==> src/rtl/uart_tx_frame.sv <==
// UART transmitter: start bit, 8 data bits LSB first, optional parity, 1 or 2 stop bits.
// Latency: tx drops to the start bit on the accepting edge; each bit lasts 16 baud_tick pulses.
// Backpressure: tx_start is ignored while tx_busy=1; there is no queuing.
module uart_tx_frame #(
  parameter int PARITY_EN  = 0,
  parameter int PARITY_ODD = 0,
  parameter int STOP_BITS  = 1
) (
  input  logic       clk,
  input  logic       rst,
  input  logic       baud_tick,
  input  logic       tx_start,
  input  logic [7:0] tx_data,
  output logic       tx,
  output logic       tx_busy,
  output logic       tx_done
);

  typedef enum logic [2:0] {IDLE, START, DATA, PARITY, STOP} state_t;

  state_t     state;
  logic [3:0] tick_cnt;
  logic [2:0] bit_idx;
  logic [7:0] shreg;
  logic       parity_bit;
  logic       stop_idx;
  logic       end_bit;

  // A bit ends on the tick that wraps the counter from 15 back to 0.
  assign end_bit = (state != IDLE) && baud_tick && (tick_cnt == 4'd15);

  // Frame sequencer; tx is registered, so each transition loads the next bit's level.
  always_ff @(posedge clk or posedge rst) begin
    if (rst) begin
      state      <= IDLE;
      tick_cnt   <= 4'd0;
      bit_idx    <= 3'd0;
      shreg      <= 8'h00;
      parity_bit <= 1'b0;
      stop_idx   <= 1'b0;
      tx         <= 1'b1;
      tx_busy    <= 1'b0;
      tx_done    <= 1'b0;
    end else begin
      tx_done <= 1'b0;
      if (state != IDLE && baud_tick) begin
        tick_cnt <= tick_cnt + 4'd1;
      end
      case (state)
        IDLE: begin
          tx <= 1'b1;
          if (tx_start) begin
            shreg      <= tx_data;
            parity_bit <= (PARITY_EN != 0) ? ((^tx_data) ^ (PARITY_ODD != 0)) : 1'b0;
            tick_cnt   <= 4'd0;
            bit_idx    <= 3'd0;
            stop_idx   <= 1'b0;
            tx_busy    <= 1'b1;
            tx         <= 1'b0;
            state      <= START;
          end
        end
        START: begin
          if (end_bit) begin
            tx    <= shreg[0];
            state <= DATA;
          end
        end
        DATA: begin
          if (end_bit) begin
            shreg   <= {1'b0, shreg[7:1]};
            bit_idx <= bit_idx + 3'd1;
            if (bit_idx == 3'd7) begin
              if (PARITY_EN != 0) begin
                tx    <= parity_bit;
                state <= PARITY;
              end else begin
                tx    <= 1'b1;
                state <= STOP;
              end
            end else begin
              tx <= shreg[1];
            end
          end
        end
        PARITY: begin
          if (end_bit) begin
            tx    <= 1'b1;
            state <= STOP;
          end
        end
        STOP: begin
          if (end_bit) begin
            if (STOP_BITS == 2 && !stop_idx) begin
              stop_idx <= 1'b1;
            end else begin
              tx_busy <= 1'b0;
              tx_done <= 1'b1;
              state   <= IDLE;
            end
          end
        end
        default: begin
          tx    <= 1'b1;
          state <= IDLE;
        end
      endcase
    end
  end

endmodule

==> config.mk <==
export PLATFORM = ihp-sg13g2
export DESIGN_NAME = uart_tx_frame
export DESIGN_NICKNAME = d
export VERILOG_FILES = /design/src/rtl/uart_tx_frame.sv
export SDC_FILE = /design/constraint.sdc
export NUM_CORES = 1
export LEC_CHECK = 0
export ABC_AREA = 1
export CORE_AREA = 22 22 85 88
export DETAILED_ROUTE_END_ITERATION = 7
export DIE_AREA = 0 0 107 110
export DONT_BUFFER_PORTS = 1
export GPL_ROUTABILITY_DRIVEN = 1
export PLACE_DENSITY = 0.69
export SETUP_SLACK_MARGIN = 0.5
export SLEW_MARGIN = 0
export SYNTH_ARGS = -nofsm -noshare
export SYNTH_HDL_FRONTEND = slang
export SYNTH_SLANG_ARGS = --single-unit
==> constraint.sdc <==
create_clock -name clk -period 1.7 [get_ports clk]
set_input_delay 0.17 -clock clk [delete_from_list [all_inputs] [get_ports clk]]
set_output_delay 0.17 -clock clk [all_outputs]
set_load 0.02 [all_outputs]
Yosys cells after proc, flatten, opt, wreduce, memory -nomap -nowiden
Cells that the tools add are included.
- bits in registers: 21
- input bits: 12
- word-level logic and storage cells: 59
- $add $sub $neg: 2
- equality and inequality tests: 12
- muxes and demuxes: 27
- bitwise gates (word level): 1
- reduce and logical (&&, ||, !) cells: 10
- operator list (cell ; number):
    two-way mux 3 bit ; 8
    two-way mux 8 bit ; 2
    one-hot mux 8 bit (2 select lines) ; 1
    one-hot mux 3 bit (5 select lines) ; 1
    two-way mux 4 bit ; 3
    != test 2 bit (second input constant) ; 6
    two-way mux 1 bit ; 9
    equality test 3 x 2 -> 1 bit (second input constant) ; 2
    equality test 3 bit (second input constant) ; 2
    one-hot mux 3 bit (2 select lines) ; 1
    AND reduction 3 bit ; 2
    AND reduction 6 bit ; 1
    one-hot mux 1 bit (5 select lines) ; 1
    adder 4 x 1 -> 4 bit (second input constant) ; 1
    equality test 4 bit (second input constant) ; 1
    AND reduction 4 bit ; 1
    nonzero test 2 bit ; 2
    adder 3 x 1 -> 3 bit (second input constant) ; 1
    equality test 3 x 1 -> 1 bit (second input constant) ; 1
    zero test 3 bit ; 1
    nonzero test 3 bit ; 1
    logical AND 1 bit ; 2
    one-hot mux 1 bit (2 select lines) ; 1
    inverter 1 bit ; 1

Logic depth before layout (Yosys ltp)
Gate-level depths: netlist (run 1).
- depth in word-level cells: 5
- depth in mapped cells: 10
- depth with buffers taken out: 9

Worst setup path after synthesis (run 1)
OpenSTA, ideal clock, no wires.
- path type: reg-to-reg
- start point: register state[2]
- end point: register bit_idx[0]
- setup time: 0.119 ns
- data arrival time: 1.094 ns
- data required time: 1.581 ns
- path slack: 0.487 ns
- cell stages (with the launch flop): 11
- clock period less this slack: 1.213 ns
- path through: dfrbpq_1 nor2_2 nand2_2 nand3_1 nor2b_2 nand3_1 a21oi_2 nand2_2 buf_4 nand2_1 nand2_1
- word-level cells in the longest chain between the ends: 5
- RTL lines (item ; line ; RTL):
    from (decl) ; 21 ; state_t state;
    from (signal assigned) ; 35 ; state <= IDLE;
    from (signal assigned) ; 60 ; state <= START;
    from (signal assigned) ; 66 ; state <= DATA;
    nonzero test 3 bit ; 30 ; assign end_bit = (state != IDLE) && baud_tick && (tick_cnt == 4'd15);
    logical AND 1 bit (2 in series) ; 30 ;
    != test 2 bit (no source line) ; -- ;
    AND reduction 3 bit (no source line) ; -- ;
    to (signal assigned) ; 72 ; bit_idx <= bit_idx + 3'd1;
    to (decl) ; 23 ; logic [2:0] bit_idx;
Several ways; a longest one is shown, not always the timed one.
A chain may end at the register's enable or synchronous reset.

Final worst setup path (run 1)
- start point: register state[1]
- end point: register shreg[3]
- word-level cells in the longest chain between the ends: 5
- RTL lines (item ; line ; RTL):
    nonzero test 3 bit ; 30 ;
    logical AND 1 bit (2 in series) ; 30 ;
    != test 2 bit (no source line) ; -- ;
    AND reduction 3 bit (no source line) ; -- ;
    to (signal assigned) ; 53 ; shreg <= tx_data;
    to (signal assigned) ; 71 ; shreg <= {1'b0, shreg[7:1]};
    to (decl) ; 24 ; logic [7:0] shreg;
Several ways; a longest one is shown, not always the timed one.

==> impl_metrics.yaml, run 1 <==
logic_synthesis:
  synth_top_cell_by_area: "dfrbpq_1"
  ys.flop_type: "dfrbpq_1"
  syn-num-nets: 146
  synthTopCellsByArea: "dfrbpq_1 52%, nand2_1 15%, nand3_1 6.4%"
  avgSynthCellArea_um2: 14.9
  yosys_warnings: 1
  syn_area_um2: 1990
  synth.distinct_cells: 18
  synth_commonest_cells: "40 x nand2_1, 21 x dfrbpq_1, 17 x inv_1"
  yosysMostFrequentCell: "nand2_1"
  seq_area_frac_synth: 0.516
  syn_inst: 134
  synth_seq_cells: 21
  synth_top_area_frac: 0.516
die:
  die_y_um: 110
  taps: 0
  die-width_um: 107
  start_util: 0.493
  dieArea_um2: 11800
  ios: 15
  coreArea_um2: 4040
  rows: 17
route:
  drt_wl_total_um: 3520
  remaining_drc_errors: 0
  wl_metal4_um: 115
  first_iter_violations: 70
  wl_metal2_um: 1830
  wl_per_cell_um: 22.1
  first_pass_iters: 4
  wl_metal3_um: 1570
  vias: 946
  top_layer: "Metal4"
  vias_per_cell: 5.95
  ant_nets: 0
pwr:
  p_leak_uw: 0.122
  peakVddDrop_uv: 6000
  p_per_area_nw_per_um2: 823
timing:
  clock.fmax_ghz: 0.824
  fin_ws_ns: 0.486
  slew_headroom: 0.908
  drv_fanout: 0
  slew_viol_final: 0
  max_slew.worst_pin.slew_ns: 0.231
  min_period_ns: 1.21
  period_share: 0.714
  grt_setup_unrepaired: "true"
  fin_tns_setup_ns: 0
  setup_viol: 0
  hold_violations: 0
  finalClockSkew_ns: 0.0104
global_route:
  grt_pass1_wl_um: 5350
  grt_max_degree: 9
  grtUsageTotal: 0.0425
  grt_overflow: 0
  antenna_found_initial: 0
  grt_pass1_vias: 918
job:
  cap_violations: 0
setup_path:
  ff2ff_setup_slack_ns: 0.49
  required_ns: 1.78
  max_stage_delay_ns: 0.23
  slowest_stage: "dfrbpq_2"
  cp-end-kind: "flop"
  r2r-start: "state[1]$_DFFE_PP0P_"
  reg2reg_depth: 10
  cp_max_fo: 6
  startpoint_type: "flop"
  criticalPathCategory: "reg -> reg"
  cp_cell_sequence: "inv_4, nand2_2, nand3_1, nor2b_2, nand3_1, a21oi_2, nand2_2, buf_8, nand2_1, nand2_1"
  cp_data_arrival_time_ns: 1.30
  rr_endpoint: "shreg[3]$_DFFE_PP0P_"
worst_hold_path:
  hold_end: "tick_cnt[0]$_DFF_PP0_"
  min_path_cells: 2
  min_from: "baud_tick"
  hp-class: "in -> reg"
cts:
  cts_buffers: 5
  clk_latency_ns: 0.20
  cts_max_path_buffers: 2
  htreeDepth: 2
  cts_tree: "done"
  clkTransAtPathRegs_ns: 0.07
  cts.sinks: 21
  ctsRootBufferMaster: "buf_2"
  cts_hold_buf: 0
final_layout:
  fin_cells: 159
  syn_to_final_growth_pct: 16.5
  antenna_cells: 0
  drive_above_1_share: 0.270
  layout.nets: 170
  fin_util: 0.575
placed_design:
  dpl.hpwl_um: 2390
  dpl_worst_slack_ns: 0.182
  routabilityCongestion: 0.485
  dp.cells: 136
  io_buffers: 0
status:
  run_status: "finished, final reports clean"
[state kept, by name, indices dropped and copies added (netlist names)]
signal,cells
tx,1
tx_busy,1
state,3
shreg,8
tick_cnt,4
bit_idx,3
tx_done,1
[layer usage]
metal	GRT usage	vias up
Metal1	-	496
Metal2	0.0993	425
Metal3	0.0732	25
Metal4	0	0
Metal5	0	-
[metrics by stage]
step	hold WS [ns]	total power (uW)	cell area, um2
6_report	0.0819	1910	2320
5_1_grt	0.0605	2020	2320
4_1_cts	0.0761	1690	2120
3_5_place_dp	0.280	1470	1990
3_3_place_gp	0.278	1460	1990
2_1_floorplan	0.265	1400	2000
[worst max-delay path by stage]
stage	from	endpoint	slack [ns]	cells past startpoint
after global placement	state[0]$_DFFE_PP0P_	bit_idx[0]$_DFFE_PP0P_	0.29	10
after detailed placement	state[0]$_DFFE_PP0P_	bit_idx[0]$_DFFE_PP0P_	0.18	10
final	state[1]$_DFFE_PP0P_	shreg[3]$_DFFE_PP0P_	0.49	10
after floorplan	state[0]$_DFFE_PP0P_	bit_idx[0]$_DFFE_PP0P_	0.50	10
after CTS	state[2]$_DFFE_PP0P_	shreg[6]$_DFFE_PP0P_	0.51	6
after global routing	state[1]$_DFFE_PP0P_	state[0]$_DFFE_PP0P_	0.41	10
[final cells by class]
cell class | count | area [um2]
Timing Repair Buffer | 21 | 220
Clock buffer | 5 | 45.4
Sequential cell | 21 | 1030
Fill cell | 210 | 1720
Inverter | 17 | 98.0
Multi-Input combinational cell | 92 | 909
Clock inverter | 3 | 16.3
[worst max-delay path, delay by kind of cell, from the launching register on]
| kind | cells | cell delay, ns |
|---|---|---|
| compound gates | 1 | 0.19 |
| buf+inv | 2 | 0.15 |
| flops | 1 | 0.23 |
| simple gates | 7 | 0.54 |
[logic make-up after synthesis]
| group | after synthesis | share of synthesized area |
|---|---|---|
| simple gates | 73 | 0.295 |
| flops | 21 | 0.516 |
| buf+inv | 21 | 0.0728 |
| compound gates | 13 | 0.0619 |
| mux | 6 | 0.0546 |
[layout by cell type, fill, tap and decap left out, drive strengths merged]
cell type	n
nand3	14
nor2	8
nor2b	2
a21oi	9
nand4	1
buf	26
dfrbpq	21
o21ai	4
mux2	6
nand2	42
inv	20
nor3	6
[where the power goes]
group	switching (uW)	total, uW	internal, uW
sequential	68.7	984	915
combinational	408	754	346
clock	108	172	64.1
total	585	1910	1330
[repair_timing]
| action | 4_1_cts | 5_1_grt |
|---|---|---|
| pin swaps | 3 | 6 |
| setup endpoints to repair | 15 | 15 |
| setup buffers | 8 | 7 |
| resized for setup | 6 | 31 |
Note: power is estimated with default switching activity, not from simulation.
==> run 2, diff against run 1 <==
- PLACE_DENSITY: 0.69 -> 0.72
- clock period: 1.7 -> 1 ns (I/O delays scaled with it)
==> impl_metrics.yaml, run 2 (synthesis results as in run 1) <==
global_route:
  antenna_found_initial: 0
  grt_pass1_vias: 973
  use_metal2: 0.123
  busiest_layer: "Metal2"
  grtUsageTotal: 0.0466
  grt_overflow: 0
  use_metal3: 0.0697
  grt_pass1_wl_um: 5950
  grt_max_degree: 9
  grt_util_metal4: 0
final_layout:
  syn_to_final_growth_pct: 22.7
  regMostFlops: "shreg"
  layout_commonest_cell: "nand2_1"
  layout.nets: 185
  drive_above_1_share: 0.351
  reg.largest.list: "shreg: 8 flops, tick_cnt: 4 flops"
  fillers: 220
  final_cell_mix: "23 x nand2_1, 21 x buf_1, 19 x nand2_2, 17 x buf_2"
  fin_area_um2: 2450
  antenna_cells: 0
  largest_register_ffs: 8
job:
  cap_violations: 0
die:
  die_y_um: 110
  coreArea_um2: 4040
  dieArea_um2: 11800
  rows: 17
  ios: 15
  taps: 0
  die-width_um: 107
  start_util: 0.493
timing:
  period_share: 1.14
  finalClockSkew_ns: 0.00522
  min_period_ns: 1.14
  grt_setup_unrepaired: "true"
  slew_headroom: 0.907
  hold_violations: 0
  slew_viol_final: 0
  max_slew.worst_pin.slew_ns: 0.234
  drv_fanout: 0
  fin_ws_ns: -0.142
  clock.fmax_ghz: 0.876
  setup_viol: 21
setup_path:
  startpoint_type: "flop"
  criticalPathCategory: "reg -> reg"
  cp_max_fo: 5
  cp-end-kind: "flop"
  required_ns: 1.09
  cp_data_arrival_time_ns: 1.23
cts:
  clkTransAtPathRegs_ns: 0.06
  cts_max_path_buffers: 2
  clk_latency_ns: 0.20
  cts_hold_buf: 0
  cts.sinks: 21
  cts_buffers: 5
  ctsRootBufferMaster: "buf_2"
  cts_tree: "done"
  htreeDepth: 2
placed_design:
  dpl.hpwl_um: 2660
  routabilityCongestion: 0.488
  dpl_cell_area_um2: 2130
  io_buffers: 0
  dpl_worst_slack_ns: -0.191
status:
  violations: "negative setup slack"
  run_status: "complete, but fails checks"
route:
  vias: 973
  drt_wl_total_um: 3620
  first_pass_iters: 4
  wl_per_cell_um: 20.8
  first_iter_violations: 59
  ant_nets: 0
  remaining_drc_errors: 0
  vias_per_cell: 5.59
pwr:
  p_per_area_nw_per_um2: 1350
  p_leak_uw: 0.112
  finalPower_uw: 3300
  peakVddDrop_uv: 12700
worst_hold_path:
  hp-class: "in -> reg"
run 2: cell types whose count changed in the layout (fill, tap and decap cells not counted), moves of 3 or more:
cell,delta
buf_2,+11
nand2_1,+6
nand2_2,-6
buf_1,+5
inv_1,-4
inv_2,+4
a21oi_1,-3
a21oi_2,+3
buf_8,-3
dfrbpq_1,-3
dfrbpq_2,+3
run 2: what timing repair did:
action                                  4_1_cts  5_1_grt
endpoints found under the setup margin       24       24
hold endpoints to repair                      0        2
pin swaps                                     4        5
setup buffers                                 7        6
resized for setup                            19       24
run 2: routing by layer:
metal   part of all wire  wire (um)
Metal2              0.55       2000
Metal3              0.42       1500
Metal4             0.031        112
Metal5                 0          0
run 2: final timing paths:
check,from,to,slack (ns),cells past startpoint
max,state[0]$_DFFE_PP0P_,shreg[2]$_DFFE_PP0P_,-0.14,10
min,tx_start,shreg[7]$_DFFE_PP0P_,0.01,2
max reg2reg,state[0]$_DFFE_PP0P_,shreg[2]$_DFFE_PP0P_,-0.14,10
min reg2reg,shreg[7]$_DFFE_PP0P_,shreg[7]$_DFFE_PP0P_,0.30,2
max in group asynchronous,rst,tx$_DFFE_PP1P_,0.61,2
min in group asynchronous,rst,state[1]$_DFFE_PP0P_,0.08,1
run 2: power breakdown:
part | total, uW | switching (uW) | internal [uW]
combinational | 1330 | 730 | 602
sequential | 1680 | 117 | 1560
clock | 293 | 184 | 109
run 2: through the flow:
stage          instances  hold slack [ns]   util  TNS [ns]
5_1_grt              174         -0.00852  0.605     -4.05
6_report             174           0.0108  0.605     -2.12
4_1_cts              168          0.00610  0.572     -1.57
3_5_place_dp         153            0.225  0.528     -2.27
2_1_floorplan        134            0.211      -     -2.57
3_3_place_gp         153            0.221  0.528     -1.29
run 2: critical path: stages, from the launching register on:
cell	delay, ns
dfrbpq_2	0.21
nor2_2	0.04
nand2_2	0.03
nand3_1	0.13
nor2b_2	0.08
nand3_1	0.12
a21oi_2	0.13
nand2_2	0.10
buf_2	0.11
nand2_1	0.04
nand2_1	0.05
run 2: layout make-up:
cell class              count  area (um2)  share of cell area
flip-flops and latches     21        1040               0.425
multi-input cells          92         925               0.378
repair buffers             36         314               0.128
inverters                  17         105              0.0430
clock buffers               5        45.4              0.0185
clock inverters             3        16.3             0.00668
==> run 3, diff against run 2 <==
- RECOVER_POWER: unset -> 25
==> impl_metrics.yaml, run 3 (synthesis results as in run 1) <==
die:
  coreArea_um2: 4040
  start_util: 0.493
  die-width_um: 107
  rows: 17
  ios: 15
  taps: 0
  die_y_um: 110
  dieArea_um2: 11800
final_layout:
  largest_register_ffs: 8
  reg.largest.list: "shreg: 8 flops, tick_cnt: 4 flops"
  drive_above_1_share: 0.345
  antenna_cells: 0
  fillers: 220
  fin_util: 0.605
  regMostFlops: "shreg"
  layout.nets: 185
  syn_to_final_growth_pct: 22.6
  layout_commonest_cell: "nand2_1"
  final_cell_mix: "23 x nand2_1, 21 x buf_1, 19 x nand2_2, 17 x buf_2, 16 x inv_1"
  fin_area_um2: 2440
timing:
  hold_violations: 0
  drv_fanout: 0
  max_slew.worst_pin.slew_ns: 0.234
  min_period_ns: 1.14
  slew_viol_final: 0
  grt_setup_unrepaired: "true"
  finalClockSkew_ns: 0.00522
  period_share: 1.14
  clock.fmax_ghz: 0.876
  fin_ws_ns: -0.142
  slew_headroom: 0.907
  setup_viol: 21
global_route:
  grt_overflow: 0
  antenna_found_initial: 0
  use_metal2: 0.123
  grt_max_degree: 9
  grt_util_metal4: 0
  use_metal3: 0.0697
  grt_pass1_vias: 973
  busiest_layer: "Metal2"
  grt_pass1_wl_um: 5950
  grtUsageTotal: 0.0466
worst_hold_path:
  hp-class: "in -> reg"
  min_path_cells: 2
route:
  ant_nets: 0
  vias_per_cell: 5.59
  drt_wl_total_um: 3620
  wl_per_cell_um: 20.8
  remaining_drc_errors: 0
  first_pass_iters: 4
  vias: 973
  first_iter_violations: 59
setup_path:
  cp-end-kind: "flop"
  startpoint_type: "flop"
  cp_data_arrival_time_ns: 1.23
  criticalPathCategory: "reg -> reg"
  cp_max_fo: 5
  required_ns: 1.09
  reg2reg_depth: 10
pwr:
  swShare: 0.312
  combPwrFrac: 0.403
  p_seq_frac: 0.508
  p_per_area_nw_per_um2: 1350
  peakVddDrop_uv: 12700
  p_clk_frac: 0.089
  finalPower_uw: 3300
  power.internal_uw: 2270
  switchingPower_uw: 1030
  p_leak_uw: 0.112
cts:
  cts_max_path_buffers: 2
  clkTransAtPathRegs_ns: 0.06
  ctsRootBufferMaster: "buf_2"
  cts.sinks: 21
  cts_buffers: 5
  clk_latency_ns: 0.20
  htreeDepth: 2
  cts_tree: "done"
  cts_hold_buf: 0
placed_design:
  io_buffers: 0
  dpl_cell_area_um2: 2130
  dpl.hpwl_um: 2660
  routabilityCongestion: 0.488
status:
  violations: "negative setup slack"
  run_status: "complete, but fails checks"
job:
  cap_violations: 0
==> run 3: changes by cell type in the layout (fill, tap and decap cells not counted) <==
cell | previous run | this run
inv_1 | 15 | 16
inv_2 | 4 | 3
==> run 3: final cells by class <==
cell class | count | area (um2) | area share
clock inverter | 3 | 16.3 | 0.00668
timing repair buffer | 36 | 314 | 0.128
sequential | 21 | 1040 | 0.425
inverter | 17 | 103 | 0.0423
multi-input combinational | 92 | 925 | 0.379
clock buffer | 5 | 45.4 | 0.0186
==> run 3: through the flow <==
stage                     worst slack [ns]  instances  hold slack [ns]  TNS (ns)
after floorplan                     -0.196        134            0.211     -2.57
after global placement              -0.127        153            0.221     -1.29
after detailed placement            -0.191        153            0.225     -2.27
after CTS                           -0.115        168          0.00610     -1.57
after global routing                -0.251        174         -0.00852     -4.05
final                               -0.142        174           0.0108     -2.12
==> run 3: what timing repair did <==
| action | in CTS | in global routing |
|---|---|---|
| setup buffers | 7 | 6 |
| gates cloned | 0 | 0 |
| hold endpoints to repair | 0 | 2 |
| gates resized for setup | 19 | 24 |
| setup endpoints to repair | 24 | 24 |
| pin swaps | 4 | 5 |
==> run 3: routing by layer <==
layer	part of all wire	wire length [um]
Metal2	0.55	2000
Metal4	0.031	112
Metal5	0	0
Metal3	0.42	1500
==> run 3: power groups by stage <==
| stage | sequential (uW) | clock [uW] | combinational (uW) |
|---|---|---|---|
| floorplan | 1660 | 0 | 723 |
| global placement | 1670 | 0 | 952 |
| detailed placement | 1680 | 0 | 997 |
| CTS | 1670 | 302 | 1140 |
| global route | 1700 | 331 | 1470 |
| finish | 1680 | 293 | 1330 |
==> run 3: path summary, 6_finish.rpt <==
kind | to | start | slack (ns)
setup / recovery | shreg[2]$_DFFE_PP0P_ | state[0]$_DFFE_PP0P_ | -0.14
setup reg to reg | shreg[2]$_DFFE_PP0P_ | state[0]$_DFFE_PP0P_ | -0.14
hold reg to reg | shreg[7]$_DFFE_PP0P_ | shreg[7]$_DFFE_PP0P_ | 0.30
hold / removal | shreg[7]$_DFFE_PP0P_ | tx_start | 0.01
min in group asynchronous | state[1]$_DFFE_PP0P_ | rst | 0.17
max in group asynchronous | tx$_DFFE_PP1P_ | rst | 0.52
==> run 3: worst max-delay path, stage by stage (launching register included) <==
cell and delay [ns]:
dfrbpq_2 0.21, nor2_2 0.04, nand2_2 0.03, nand3_1 0.13, nor2b_2 0.08, nand3_1 0.12
a21oi_2 0.13, nand2_2 0.10, buf_2 0.11, nand2_1 0.04, nand2_1 0.05
